**src/rtl/thread_pc_sequencer.sv**
```systemverilog
// thread_pc_sequencer: round-robin multithreaded PC sequencer for the fetch
// front-end. Every cycle one thread gets an issue slot. That thread either issues
// a fresh PC, re-issues its previous PC, follows a jump, or stays idle when it is
// disabled. Each thread's PC can also be reloaded at runtime through the restart
// port.
module thread_pc_sequencer #(
  parameter int PC_WIDTH           = 10,
  parameter int THREAD_COUNT       = 8,
  parameter int THREAD_COUNT_WIDTH = 3,
  parameter int START_PC           = 0,
  parameter int START_PC_STRIDE    = 0
) (
  input  logic                          clock,
  input  logic                          reset_n,
  output logic [THREAD_COUNT_WIDTH-1:0] current_thread,
  input  logic [THREAD_COUNT-1:0]       thread_enable,
  input  logic                          IO_ready,
  input  logic                          cancel,
  input  logic                          jump,
  input  logic [PC_WIDTH-1:0]           jump_destination,
  input  logic                          restart,
  input  logic [THREAD_COUNT_WIDTH-1:0] restart_thread,
  input  logic [PC_WIDTH-1:0]           restart_pc,
  output logic [PC_WIDTH-1:0]           pc,
  output logic [THREAD_COUNT_WIDTH-1:0] pc_thread,
  output logic                          pc_valid
);

  typedef logic [PC_WIDTH-1:0] pc_t;
  typedef logic [THREAD_COUNT_WIDTH-1:0] tid_t;

  // Reset PC of thread idx. The result is truncated, so it wraps modulo 2^PC_WIDTH.
  function automatic pc_t start_pc_of(input int unsigned idx);
    logic [63:0] sum;
    sum = 64'(START_PC) + 64'(idx) * 64'(START_PC_STRIDE);
    return sum[PC_WIDTH-1:0];
  endfunction

  localparam tid_t LAST_THREAD = tid_t'(THREAD_COUNT - 1);

  // Per-thread state.
  pc_t                     cur_pc_q  [THREAD_COUNT];
  pc_t                     cur_pc_d  [THREAD_COUNT];
  pc_t                     prev_pc_q [THREAD_COUNT];
  pc_t                     prev_pc_d [THREAD_COUNT];
  logic [THREAD_COUNT-1:0] primed_q, primed_d;

  // Slot pointer and registered issue outputs.
  tid_t current_thread_q, current_thread_d;
  pc_t  pc_q, pc_d;
  tid_t pc_thread_q, pc_thread_d;
  logic pc_valid_q, pc_valid_d;

  // Intermediate values for the issue decision.
  tid_t t;
  logic restart_hit;
  pc_t  issue_pc;
  logic issue_valid;

  // Round-robin slot pointer: 0 .. THREAD_COUNT-1, then back to 0.
  always_comb begin
    if (current_thread_q == LAST_THREAD) current_thread_d = '0;
    else                                 current_thread_d = current_thread_q + tid_t'(1);
  end

  // Issue decision for the current thread. After the decision, a restart
  // reload is applied on top, so it overrides any rule update to that thread.
  always_comb begin
    // NOTE: every combinational output gets a default first. Without that,
    // a branch that leaves one unassigned would infer a latch.
    cur_pc_d    = cur_pc_q;
    prev_pc_d   = prev_pc_q;
    primed_d    = primed_q;
    t           = current_thread_q;
    issue_pc    = cur_pc_q[t];
    issue_valid = 1'b0;
    restart_hit = restart && (32'(restart_thread) < 32'(THREAD_COUNT));

    if (!thread_enable[t]) begin
      // Disabled thread: report its held PC as a bubble and change no state.
      issue_valid = 1'b0;
    end else if (!primed_q[t]) begin
      // First issue since reset. Feedback belongs to no instruction of this thread.
      issue_valid  = 1'b1;
      prev_pc_d[t] = cur_pc_q[t];
      cur_pc_d[t]  = cur_pc_q[t] + pc_t'(1);
      primed_d[t]  = 1'b1;
    end else if (!IO_ready && !cancel) begin
      // The previous instruction stalled on IO, so issue it again.
      issue_pc    = prev_pc_q[t];
      issue_valid = 1'b1;
    end else if (jump) begin
      issue_pc     = jump_destination;
      issue_valid  = 1'b1;
      prev_pc_d[t] = jump_destination;
      cur_pc_d[t]  = jump_destination + pc_t'(1);
    end else begin
      issue_valid  = 1'b1;
      prev_pc_d[t] = cur_pc_q[t];
      cur_pc_d[t]  = cur_pc_q[t] + pc_t'(1);
    end

    if (restart_hit) begin
      cur_pc_d[restart_thread]  = restart_pc;
      prev_pc_d[restart_thread] = restart_pc;
      primed_d[restart_thread]  = 1'b1;
      // A restart of the thread in the current slot annuls that slot's issue.
      if (restart_thread == t) issue_valid = 1'b0;
    end

    pc_d        = issue_pc;
    pc_thread_d = t;
    pc_valid_d  = issue_valid;
  end

  // All state, including the per-thread PC arrays, with asynchronous reset.
  always_ff @(posedge clock or negedge reset_n) begin
    if (!reset_n) begin
      // NOTE: the PC arrays are reset explicitly, one entry per thread, so no
      // init file or preload is needed. This works only because they are flops,
      // not a RAM macro.
      for (int i = 0; i < THREAD_COUNT; i++) begin
        cur_pc_q[i]  <= start_pc_of(i);
        prev_pc_q[i] <= start_pc_of(i);
      end
      primed_q         <= '0;
      current_thread_q <= '0;
      pc_q             <= '0;
      pc_thread_q      <= '0;
      pc_valid_q       <= 1'b0;
    end else begin
      // NOTE: state updates use non-blocking assignment. Every flop then
      // samples its pre-edge value, independent of statement order.
      cur_pc_q         <= cur_pc_d;
      prev_pc_q        <= prev_pc_d;
      primed_q         <= primed_d;
      current_thread_q <= current_thread_d;
      pc_q             <= pc_d;
      pc_thread_q      <= pc_thread_d;
      pc_valid_q       <= pc_valid_d;
    end
  end

  assign current_thread = current_thread_q;
  assign pc             = pc_q;
  assign pc_thread      = pc_thread_q;
  assign pc_valid       = pc_valid_q;

endmodule
```
**config.mk**
```make
export PLATFORM = ihp-sg13g2
export DESIGN_NAME = thread_pc_sequencer
export DESIGN_NICKNAME = d
export VERILOG_FILES = /design/src/rtl/thread_pc_sequencer.sv
export SDC_FILE = /design/constraint.sdc
export NUM_CORES = 1
export LEC_CHECK = 0
export BUFFER_PORTS_ARGS = -buffer_cell sg13g2_buf_2
export CAP_MARGIN = 20
export CORE_ASPECT_RATIO = 0.9
export CORE_UTILIZATION = 57
export CTS_CLUSTER_DIAMETER = 150
export CTS_CLUSTER_SIZE = 7
export DETAILED_ROUTE_END_ITERATION = 6
export PLACE_DENSITY = 0.77
export SLEW_MARGIN = 15
export SYNTH_ARGS = -nofsm -noshare
export SYNTH_HDL_FRONTEND = slang
export SYNTH_SLANG_ARGS = --single-unit
```
**constraint.sdc**
```tcl
create_clock -name clock -period 1.7 [get_ports clock]
set_clock_uncertainty 0.15 [all_clocks]
set_input_delay 0.085 -clock clock [delete_from_list [all_inputs] [get_ports clock]]
set_output_delay 0.085 -clock clock [all_outputs]
set_load 0.1 [all_outputs]
```
==> qor.yml, run 1 <==
clock_network:
  clockRootBuffer: "buf_8"
  clk_pin_slew_ns: 0.03
  cts_buffer_depth: 3
  numCtsBuffers: 49
  cts_tree: "built"
  h-tree-depth: 5
  cts.sink_count: 185
  worstSkewPairLatency_ns: 0.39
logic_synthesis:
  avgSynthCellArea_sq_um: 13.6
  syn_area_sq_um: 24900
  synth_cell_types: 37
  synthMuxAreaShare: 0.0290
  ys_seq_area_frac: 0.364
  synth_comb_area_leader: "compound AO/OA/AOI/OAI gates"
  synth_nets: 1867
  syn_inst: 1830
  synth-compound-area-share: 0.287
  synth.ff_latch_count: 185
  synth_xor_area_frac: 0.0128
  ys_warn_count: 1
  synth-simple-area-share: 0.203
setup_path:
  worstPathRequired_ns: 1.79
  worstPathMaxFanout: 8
  startpoint_type: "flip-flop"
  worst_ep_arrival_time_ns: 2.38
  crit_cells: 13
  r2r_cells: 13
  path_class: "reg2reg"
  crit_family: "simple AND/OR/NAND/NOR gates"
  critPathBufInv: 5
  crit_slowest_cell: "dfrbpq_2"
  critPathCaptureType: "flip-flop"
  crit_chain: "buf_1 > buf_8 > buf_2 > and2_1 > a22oi_1 > and4_2 > buf_1 > buf_2 > nor3_2 > a21oi_2 > nor2_2 > nand2b_1 > a221oi_1"
  slowest_delay_ns: 0.22
finish:
  fill_cells: 1506
  regArea_sq_um: 9070
  diodes: 0
  area_growth_pct: 37.6
  nets: 2502
  final-instance-count-excl-fill: 2470
  utilization: 0.793
  multi_input_area_sq_um: 14100
  drive_gt1_frac: 0.259
  final_area_sq_um: 34300
timing:
  maxSlewViolCount: 0
  setup_slack_ns: -0.591
  worst_pin_slew_ns: 0.428
  timing.fmax_mhz: 437
  fin_crit_sh: 1.35
  layout_min_cycle_time_ns: 2.29
  drv_fanout: 1
  rsz0062_at_grt: "yes"
  final_hold_viol_count: 0
  setup_viol: 176
  whs_ns: 0.0754
  slew-limit-headroom: 0.829
placement:
  place_inst: 2241
  port_buffers: 53
  dp_hpwl_mm: 75.3
  gp_congestion: 0.705
  dpl_cell_area_sq_um: 29200
  place_ws_ns: -0.444
pwr:
  irDropWorstVdd_v: 0.0224
  cellPowerDensity_nw_per_um2: 448
  leakagePower_nw: 932
detailed_routing:
  wl_metal2_mm: 36.5
  via_per_inst: 8.64
  drtIter0Drc: 4040
  dr_wl_metal3_mm: 42.2
  postRouteAntennaNets: 0
  dr_wl_metal4_mm: 28.8
  num_vias: 21343
  drc_errors: 0
  top_layer: "Metal5"
  wirelength_mm: 115
  wl_per_cell_microns: 46.7
  drt_pass1_iterations: 6
floorplan:
  taps: 0
  die_y_microns: 233
  rows: 52
  die_w_microns: 255
  ios: 54
  design.core.area_sq_um: 43200
  start_util: 0.576
  dieArea_sq_um: 59500
global_routing:
  grt_pass1_vias: 17953
  antenna_found_initial: 0
  gr-total-overflow: 0
  track_usage: 0.225
  grt_pass1_wl_mm: 147
  grt_max_degree: 17
outcome:
  violations: "max-fanout violations, negative setup slack"
  outcome: "finished with violations"
min_path:
  hold_path.class: "in2reg"
  hold_depth: 5
flow_run:
  cap_violations: 0
worst min-delay path: cells and delay by family:
family                 cells  cell delay (ns)
AOI/OAI and AO/OA          1             0.07
buffers and inverters      2             0.23
and+or+nand+nor            2             0.18
final cells by class:
type	count	area share
clock inverter	7	0.00111
sequential	185	0.265
multi-input combinational	1354	0.411
timing repair buffer	835	0.272
clock buffer	49	0.0439
inverter	40	0.00694
cell usage after synthesis:
master	instances	area share
nor3_1	34	0.012
nand2_2	1	0.00044
nor3_2	3	0.0020
nand4_1	18	0.0079
o21ai_1	315	0.11
xor2_1	5	0.0029
buf_8	18	0.017
buf_2	57	0.021
or3_1	3	0.0015
nor2b_1	20	0.0073
a22oi_1	119	0.052
buf_1	154	0.045
nand2_1	170	0.050
a221oi_1	71	0.041
a21oi_2	2	0.0012
inv_2	1	0.00029
nor2_2	6	0.0026
mux4_1	8	0.012
nor2_1	160	0.047
inv_4	1	0.00044
or4_1	2	0.0012
inv_1	38	0.0083
nand3b_1	17	0.0087
a21o_1	39	0.020
nand3_1	49	0.018
and3_1	6	0.0031
a21oi_1	158	0.058
nor2b_2	1	0.00051
or2_1	17	0.0062
mux2_1	23	0.017
nand2b_1	40	0.015
dfrbpq_1	185	0.36
nor4_1	11	0.0048
and4_1	5	0.0029
and2_1	34	0.012
xnor2_1	17	0.0099
buf_4	22	0.013
what timing repair did:
item | 4_1_cts | 5_1_grt
endpoints found under the hold margin | 147 | 0
gates resized for setup | 217 | 94
pin swaps | 150 | 95
hold buffers | 25 | 0
endpoints found under the setup margin | 176 | 178
setup buffers | 90 | 67
cell usage in the layout, fill, tap and decap left out, types with 3 or more instances in the layout:
cell type	instances
a22oi_1	119
buf_1	424
nor2_2	60
buf_8	157
inv_1	42
or3_1	3
nor3_1	16
a21oi_1	106
mux2_1	23
xnor2_1	17
dfrbpq_1	182
inv_4	3
a21oi_2	54
buf_2	210
o21ai_1	315
nor2b_2	3
dfrbpq_2	3
a21o_1	38
and3_1	4
nor2b_1	18
nor4_2	9
a221oi_1	71
and2_2	5
nor3_2	21
nand3b_1	17
nand2_2	35
mux4_1	8
nand2b_1	39
or2_1	15
nand3_1	49
xor2_1	5
buf_4	44
nand4_1	18
nor2_1	106
and4_2	3
dlygate4sd3_1	25
and2_1	29
buf_16	24
nand2_1	136
cells by family after synthesis:
logic type	Yosys count
AOI/OAI and AO/OA	704
xor gates and xnor gates	22
buffers and inverters	291
DFF	185
muxes	31
and+or+nand+nor	597
registers in the layout, indices dropped and copies added (netlist names):
| register | flops |
|---|---|
| pc_thread | 3 |
| cur_pc_q | 80 |
| pc | 10 |
| prev_pc_q | 80 |
| primed_q | 8 |
| current_thread | 3 |
| pc_valid | 1 |
worst paths after layout:
| path | startpoint | to | slack (ns) |
|---|---|---|---|
| worst max-delay path | current_thread[2]$_DFF_PN0_ | cur_pc_q[76]$_DFF_PN0_ | -0.59 |
| worst min-delay path | thread_enable[7] | prev_pc_q[1]$_DFF_PN0_ | 0.08 |
| worst max register to register | current_thread[2]$_DFF_PN0_ | cur_pc_q[76]$_DFF_PN0_ | -0.59 |
| worst min register to register | primed_q[2]$_DFF_PN0_ | primed_q[2]$_DFF_PN0_ | 0.15 |
| max in group asynchronous | reset_n | cur_pc_q[25]$_DFF_PN0_ | 0.46 |
| min in group asynchronous | reset_n | prev_pc_q[16]$_DFF_PN0_ | 0.31 |
stage by stage:
stage	TNS, ns	power, mW
global route	-79.97	15.5
global placement	-30.98	9.98
floorplan	-26.58	9.02
CTS	-38.86	14.6
detailed placement	-39.93	10.1
finish	-75.71	15.3
routing by layer:
metal   track usage  vias up
Metal5       0.0275        -
Metal4       0.0946      851
Metal3        0.332     3545
Metal2        0.465     9026
Metal1            -     7921
where the power goes:
part,internal (mW),switching [mW]
clock,2.81,1.60
sequential,6.86,0.503
combinational,1.43,2.12
total,11.1,4.23
(Power assumes the default switching activity.)
==> inputs of run 2 (changes only) <==
--- a/config.mk
+++ b/config.mk
@@ -13,6 +13,7 @@
 export CTS_CLUSTER_SIZE = 7
 export DETAILED_ROUTE_END_ITERATION = 6
 export PLACE_DENSITY = 0.77
+export RECOVER_POWER = 50
 export SLEW_MARGIN = 15
 export SYNTH_ARGS = -nofsm -noshare
 export SYNTH_HDL_FRONTEND = slang
==> run 2 against run 1 <==
Wire length about the same; the run ends with design-rule violations, max-fanout violations, negative setup slack unresolved; sequential cell count unchanged; critical path type unchanged; clock power about the same; final cell count unchanged.
==> qor.yml, run 2 (same netlist as run 1, synthesis figures left out) <==
detailed_routing:
  wirelength_mm: 115  # about the same
  via_per_inst: 8.65  # was 8.64
  postRouteAntennaNets: 0  # unchanged
  dr_wl_metal3_mm: 42.0  # was 42.2 mm
  drc_errors: 8  # was 0
  num_vias: 21370  # was 21,343
  dr_wl_metal4_mm: 29.0  # was 28.8 mm
  wl_metal2_mm: 36.3  # was 36.5 mm
  top_layer: "Metal5"  # unchanged
  drt_pass1_iterations: 7  # was 6
  drtIter0Drc: 4218  # was 4,040
  wl_per_cell_microns: 46.6  # was 46.7 microns
finish:
  layout_commonest_cell: "buf_1"  # unchanged
  regArea_sq_um: 9070  # unchanged
  area_growth_pct: 37.6  # about the same
  fill_cells: 1505  # was 1,506
  utilization: 0.793  # about the same
  multi_input_area_sq_um: 14100  # unchanged
  final_cell_mix: "425 x buf_1, 315 x o21ai_1, 209 x buf_2"  # was 424 x buf_1, 315 x o21ai_1, 210 x buf_2
  final_area_sq_um: 34300  # about the same
  diodes: 0  # unchanged
  drive_gt1_frac: 0.258  # was 0.259
  nets: 2502  # unchanged
setup_path:
  worstPathMaxFanout: 8  # unchanged
  critPathBufInv: 5  # unchanged
  slowest_delay_ns: 0.24  # was 0.22 ns
  crit_family: "buffers and inverters"  # was simple AND/OR/NAND/NOR gates
  crit_slowest_cell: "mux4_1"  # was dfrbpq_2
  startpoint_type: "flip-flop"  # unchanged
  crit_top_cell: "buf_1"
  crit_chain: "buf_1 > buf_8 > buf_1 > nor2b_1 > mux4_1 > a21oi_1 > buf_2 > nor3_2 > a21oi_2 > buf_1 > o21ai_1 > nand3_1 > a22oi_1"  # was buf_1 > buf_8 > buf_2 > and2_1 > a22oi_1 > and4_2 > buf_1 > buf_2 > nor3_2 > a21oi_2 > nor2_2 > nand2b_1 > a221oi_1
  path_class: "reg2reg"  # unchanged
  worstPathRequired_ns: 1.81  # was 1.79 ns
  critPathCaptureType: "flip-flop"  # unchanged
  worst_ep_arrival_time_ns: 2.41  # was 2.38 ns
global_routing:
  gr-total-overflow: 0  # unchanged
  track_usage: 0.225  # unchanged
  antenna_found_initial: 0  # unchanged
  grt_max_degree: 17  # unchanged
  grt_pass1_wl_mm: 147  # unchanged
  grt_pass1_vias: 17953  # unchanged
timing:
  maxSlewViolCount: 0  # unchanged
  rsz0062_at_grt: "yes"  # unchanged
  slew-limit-headroom: 0.829  # about the same
  setup_viol: 176  # unchanged
  final_hold_viol_count: 0  # unchanged
  drv_fanout: 1  # unchanged
  worst_pin_slew_ns: 0.429  # was 0.428 ns
  fin_crit_sh: 1.35  # about the same
  setup_slack_ns: -0.602  # was -0.591 ns
  layout_min_cycle_time_ns: 2.30  # was 2.29 ns
  timing.fmax_mhz: 434  # was 437 MHz
placement:
  gp_congestion: 0.705  # unchanged
  port_buffers: 53  # unchanged
  dpl_cell_area_sq_um: 29200  # unchanged
  place_ws_ns: -0.444  # unchanged
  dp_hpwl_mm: 75.3  # unchanged
clock_network:
  cts_tree: "built"  # unchanged
  cts.sink_count: 185  # unchanged
  numCtsBuffers: 49  # unchanged
  h-tree-depth: 5  # unchanged
  worstSkewPairLatency_ns: 0.40  # was 0.39 ns
  clockRootBuffer: "buf_8"  # unchanged
  clk_pin_slew_ns: 0.03  # about the same
  cts_buffer_depth: 3  # unchanged
outcome:
  outcome: "finished with violations"  # unchanged
  violations: "design-rule violations, max-fanout violations, negative setup slack"  # was max-fanout violations, negative setup slack
pwr:
  cellPowerDensity_nw_per_um2: 447  # was 448 nW/um^2
  leakagePower_nw: 933  # was 932 nW
  irDropWorstVdd_v: 0.0220  # was 0.0224 V
  power.total_mw: 15.3  # about the same
flow_run:
  cap_violations: 0  # unchanged
floorplan:
  taps: 0  # unchanged
  die_y_microns: 233  # unchanged
  rows: 52  # unchanged
  die_w_microns: 255  # unchanged
  design.core.area_sq_um: 43200  # unchanged
  start_util: 0.576  # unchanged
  ios: 54  # unchanged
  dieArea_sq_um: 59500  # unchanged
min_path:
  hold_path.class: "in2reg"  # unchanged
run 2: layout make-up:
| class | count | share of cell area |
|---|---|---|
| flip-flops and latches | 185 | 0.265 |
| inverters | 40 | 0.00694 |
| multi-input cells | 1354 | 0.411 |
| clock inverters | 7 | 0.00111 |
| clock buffers | 49 | 0.0439 |
| repair buffers | 835 | 0.272 |
run 2: power by group:
part           switching, mW  internal (mW)  total [mW]
Clock                   1.60           2.81        4.41
Sequential             0.499           6.86        7.36
Combinational           2.11           1.43        3.54
Total                   4.20           11.1        15.3
run 2: final timing paths:
kind	start	to	slack, ns	cells past startpoint
max in group asynchronous	reset_n	cur_pc_q[5]$_DFF_PN0_	0.33	4
setup reg to reg	current_thread[2]$_DFF_PN0_	cur_pc_q[6]$_DFF_PN0_	-0.60	13
hold reg to reg	primed_q[7]$_DFF_PN0_	primed_q[7]$_DFF_PN0_	0.15	1
setup / recovery	current_thread[2]$_DFF_PN0_	cur_pc_q[6]$_DFF_PN0_	-0.60	13
min in group asynchronous	reset_n	prev_pc_q[16]$_DFF_PN0_	0.45	3
hold / removal	thread_enable[7]	primed_q[7]$_DFF_PN0_	0.06	5
run 2: stage by stage:
step,TNS (ns),instances,hold WS [ns]
finish,-77.85,2470,0.0636
global route,-79.97,2470,0.0523
CTS,-38.86,2408,0.0175
detailed placement,-39.93,2241,0.133
global placement,-30.98,2241,0.128
floorplan,-26.58,1830,0.0320
run 2: worst min-delay path: cells and delay by family:
family	cells	cell delay, ns
buf+inv	2	0.19
simple gates	3	0.27
run 2: per-layer routing:
| layer | vias to the layer above | global-route usage |
|---|---|---|
| Metal5 | - | 0.0275 |
| Metal1 | 7931 | - |
| Metal2 | 9006 | 0.465 |
| Metal4 | 906 | 0.0946 |
| Metal3 | 3527 | 0.332 |
run 2: what timing repair did:
action	CTS	global route
endpoints found under the setup margin	176	178
cloned	0	0
gates resized for setup	217	94
hold buffers	25	0
pin swaps	150	95
endpoints found under the hold margin	147	0
setup buffers	90	67
==> inputs of run 3 (changes only) <==
--- a/config.mk
+++ b/config.mk
@@ -8,10 +8,11 @@
 export BUFFER_PORTS_ARGS = -buffer_cell sg13g2_buf_2
 export CAP_MARGIN = 20
 export CORE_ASPECT_RATIO = 0.9
-export CORE_UTILIZATION = 57
+export CORE_UTILIZATION = 60
 export CTS_CLUSTER_DIAMETER = 150
 export CTS_CLUSTER_SIZE = 7
 export DETAILED_ROUTE_END_ITERATION = 6
+export GPL_TIMING_DRIVEN = 0
 export PLACE_DENSITY = 0.77
 export RECOVER_POWER = 50
 export SLEW_MARGIN = 15
==> constraint.sdc (replaced) <==
create_clock -name clock -period 2.15 [get_ports clock]
set_clock_uncertainty 0.15 [all_clocks]
set_input_delay 0.1075 -clock clock [delete_from_list [all_inputs] [get_ports clock]]
set_output_delay 0.1075 -clock clock [all_outputs]
set_load 0.1 [all_outputs]
==> run 3 against run 2 <==
The flow still finishes with violations (design-rule violations, max-fanout violations, negative setup slack); utilization increased by 8.4 points; sequential share of layout area decreased by 0.91 points; wire length increased by 20%; worst setup slack improved by 0.086 ns; via count increased by 6.6%; critical endpoint is now cur_pc_q[29]$_DFF_PN0_; die area decreased by 4.3%; sequential power decreased by 20%.
==> qor.yml, run 3 (same netlist as run 1, synthesis figures left out) <==
outcome:
  outcome: "finished with violations"  # unchanged
  violations: "design-rule violations, max-fanout violations, negative setup slack"  # unchanged
setup_path:
  worstPathMaxFanout: 7  # was 8
  critPathCaptureType: "flip-flop"  # unchanged
  worstPathRequired_ns: 2.27  # was 1.81 ns
  crit_chain: "buf_8 > buf_16 > buf_16 > buf_16 > buf_1 > nor2_2 > buf_1 > a22oi_1 > nor2_2 > or3_1 > nand4_1 > xnor2_1 > buf_8 > buf_1 > nand2_1 > o21ai_1"  # was buf_1 > buf_8 > buf_1 > nor2b_1 > mux4_1 > a21oi_1 > buf_2 > nor3_2 > a21oi_2 > buf_1 > o21ai_1 > nand3_1 > a22oi_1
  path_class: "reg2reg"  # unchanged
  critPathBufInv: 8  # was 5
  crit_family: "buffers and inverters"  # unchanged
  slowest_delay_ns: 0.30  # was 0.24 ns
  worst_ep_arrival_time_ns: 2.79  # was 2.41 ns
  r2r_slack_ns: -0.52  # was -0.60 ns
  startpoint_type: "flip-flop"  # unchanged
  crit_slowest_cell: "nand4_1"  # was mux4_1
min_path:
  hold_path.class: "in2reg"  # unchanged
global_routing:
  gr-total-overflow: 0  # unchanged
  grt_max_degree: 17  # unchanged
  grt_pass1_vias: 17489  # was 17,953
  grt_pass1_wl_mm: 159  # was 147 mm
  track_usage: 0.267  # was 0.225
  antenna_found_initial: 0  # unchanged
pwr:
  swShare: 0.287  # was 0.275
  p_int_mw: 8.88  # was 11.1 mW
  p_sw_mw: 3.58  # was 4.20 mW
  irDropWorstVdd_v: 0.00867  # was 0.0220 V
  cellPowerDensity_nw_per_um2: 351  # was 447 nW/um^2
  power_frac_seq: 0.473  # was 0.481
  comb_power_share: 0.244  # was 0.231
  p_clk_frac: 0.283  # was 0.288
  leakagePower_nw: 767  # was 933 nW
placement:
  dp_hpwl_mm: 87.7  # was 75.3 mm
  place_ws_ns: -1.46  # was -0.444 ns
  dpl_cell_area_sq_um: 26400  # was 29,200 sq um
  port_buffers: 33  # was 53
  gp_congestion: 0.772  # was 0.705
flow_run:
  cap_violations: 0  # unchanged
finish:
  area_growth_pct: 42.5  # was 37.6%
  layout_commonest_cell: "buf_1"  # unchanged
  final_cell_mix: "360 x buf_1, 315 x o21ai_1, 183 x dfrbpq_1"  # was 425 x buf_1, 315 x o21ai_1, 209 x buf_2
  drive_gt1_frac: 0.246  # was 0.258
  nets: 2383  # was 2,502
  diodes: 0  # unchanged
  final_area_sq_um: 35500  # was 34,300 sq um
  utilization: 0.877  # was 0.793
timing:
  setup_viol: 174  # was 176
  setup_total_negative_slack_ns: -50.75  # was -77.85 ns
  layout_min_cycle_time_ns: 2.67  # was 2.30 ns
  timing.fmax_mhz: 375  # was 434 MHz
  final_hold_viol_count: 0  # unchanged
  fin_crit_sh: 1.24  # was 1.35
  rsz0062_at_grt: "yes"  # unchanged
  slew-limit-headroom: 0.792  # was 0.829
  worst_pin_slew_ns: 0.522  # was 0.429 ns
  maxSlewViolCount: 0  # unchanged
  drv_fanout: 1  # unchanged
  setup_slack_ns: -0.516  # was -0.602 ns
detailed_routing:
  wl_metal2_mm: 38.7  # was 36.3 mm
  drt_pass1_iterations: 7  # unchanged
  postRouteAntennaNets: 0  # unchanged
  drc_errors: 92  # was 8
  dr_wl_metal3_mm: 45.6  # was 42.0 mm
  wl_per_cell_microns: 58.9  # was 46.6 microns
  via_per_inst: 9.69  # was 8.65
  drtIter0Drc: 5603  # was 4,218
  wirelength_mm: 138  # was 115 mm
  dr_wl_metal4_mm: 38.7  # was 29.0 mm
  num_vias: 22785  # was 21,370
floorplan:
  die_y_microns: 228  # was 233 microns
  ios: 54  # unchanged
  dieArea_sq_um: 57000  # was 59,500 sq um
  start_util: 0.615  # was 0.576
  taps: 0  # unchanged
  die_w_microns: 250  # was 255 microns
  design.core.area_sq_um: 40500  # was 43,200 sq um
  rows: 50  # was 52
clock_network:
  clk_pin_slew_ns: 0.04  # was 0.03 ns
  cts_tree: "built"  # unchanged
  worstSkewPairLatency_ns: 0.42  # was 0.40 ns
  h-tree-depth: 5  # unchanged
  clockRootBuffer: "buf_8"  # unchanged
  cts_buffer_depth: 3  # unchanged
  numCtsBuffers: 49  # unchanged
  cts.sink_count: 185  # unchanged
## run 3: cell count changes in the layout (fill, tap and decap cells not counted), sizes merged
cell	previous run	this run
buf	859	744
dlygate4sd3	25	22
## run 3: worst min-delay path, delay by kind of cell
family	cells	cell delay [ns]
buffers and inverters	1	0.14
AND/OR/NAND/NOR	1	0.17
AO/OA/AOI/OAI	2	0.13
## run 3: metrics by stage
stage | power [mW] | hold WS (ns) | instances
detailed placement | 7.86 | 0.0699 | 2035
global route | 12.5 | 0.0290 | 2352
floorplan | 7.02 | 0.0545 | 1830
CTS | 11.5 | 0.00260 | 2207
finish | 12.5 | 0.0543 | 2352
global placement | 7.76 | 0.0690 | 1863
## run 3: routing by layer
layer | track usage | up-vias | share of wire
Metal5 | 0.0560 | - | 0.11
Metal3 | 0.392 | 4039 | 0.33
Metal4 | 0.140 | 1710 | 0.28
Metal1 | - | 7710 | -
Metal2 | 0.497 | 9326 | 0.28
## run 3: final timing paths
path / to / start / cells past startpoint
max in group asynchronous: cur_pc_q[20]$_DFF_PN0_ / reset_n / 6
min in group asynchronous: prev_pc_q[1]$_DFF_PN0_ / reset_n / 3
max: cur_pc_q[29]$_DFF_PN0_ / current_thread[1]$_DFF_PN0_ / 16
min reg2reg: primed_q[1]$_DFF_PN0_ / primed_q[1]$_DFF_PN0_ / 1
max reg2reg: cur_pc_q[29]$_DFF_PN0_ / current_thread[1]$_DFF_PN0_ / 16
min: pc[3]$_DFF_PN0_ / jump_destination[3] / 4
## run 3: final cells by class
| cell class | count | area [sq um] |
|---|---|---|
| repair buffers | 491 | 7240 |
| clock buffers | 50 | 1510 |
| clock inverters | 7 | 38.1 |
| flip-flops and latches | 185 | 9070 |
| fillers | 1098 | 5000 |
| multi-input cells | 1354 | 14000 |
| inverters | 40 | 236 |
| plain buffers | 225 | 3340 |
## run 3: power by group through the flow
stage	logic, mW	clock network [mW]	registers, mW
finish	3.04	3.53	5.90
global route	3.03	3.58	5.88
CTS	2.28	3.38	5.80
detailed placement	2.03	0	5.83
global placement	1.90	0	5.86
floorplan	1.24	0	5.78
## run 3: what timing repair did
action / in CTS / in global routing
endpoints found under the hold margin: 72 / 0
pin swaps: 88 / 189
gates resized for setup: 363 / 326
setup endpoints to repair: 176 / 171
hold buffers: 22 / 0
setup buffers: 108 / 162
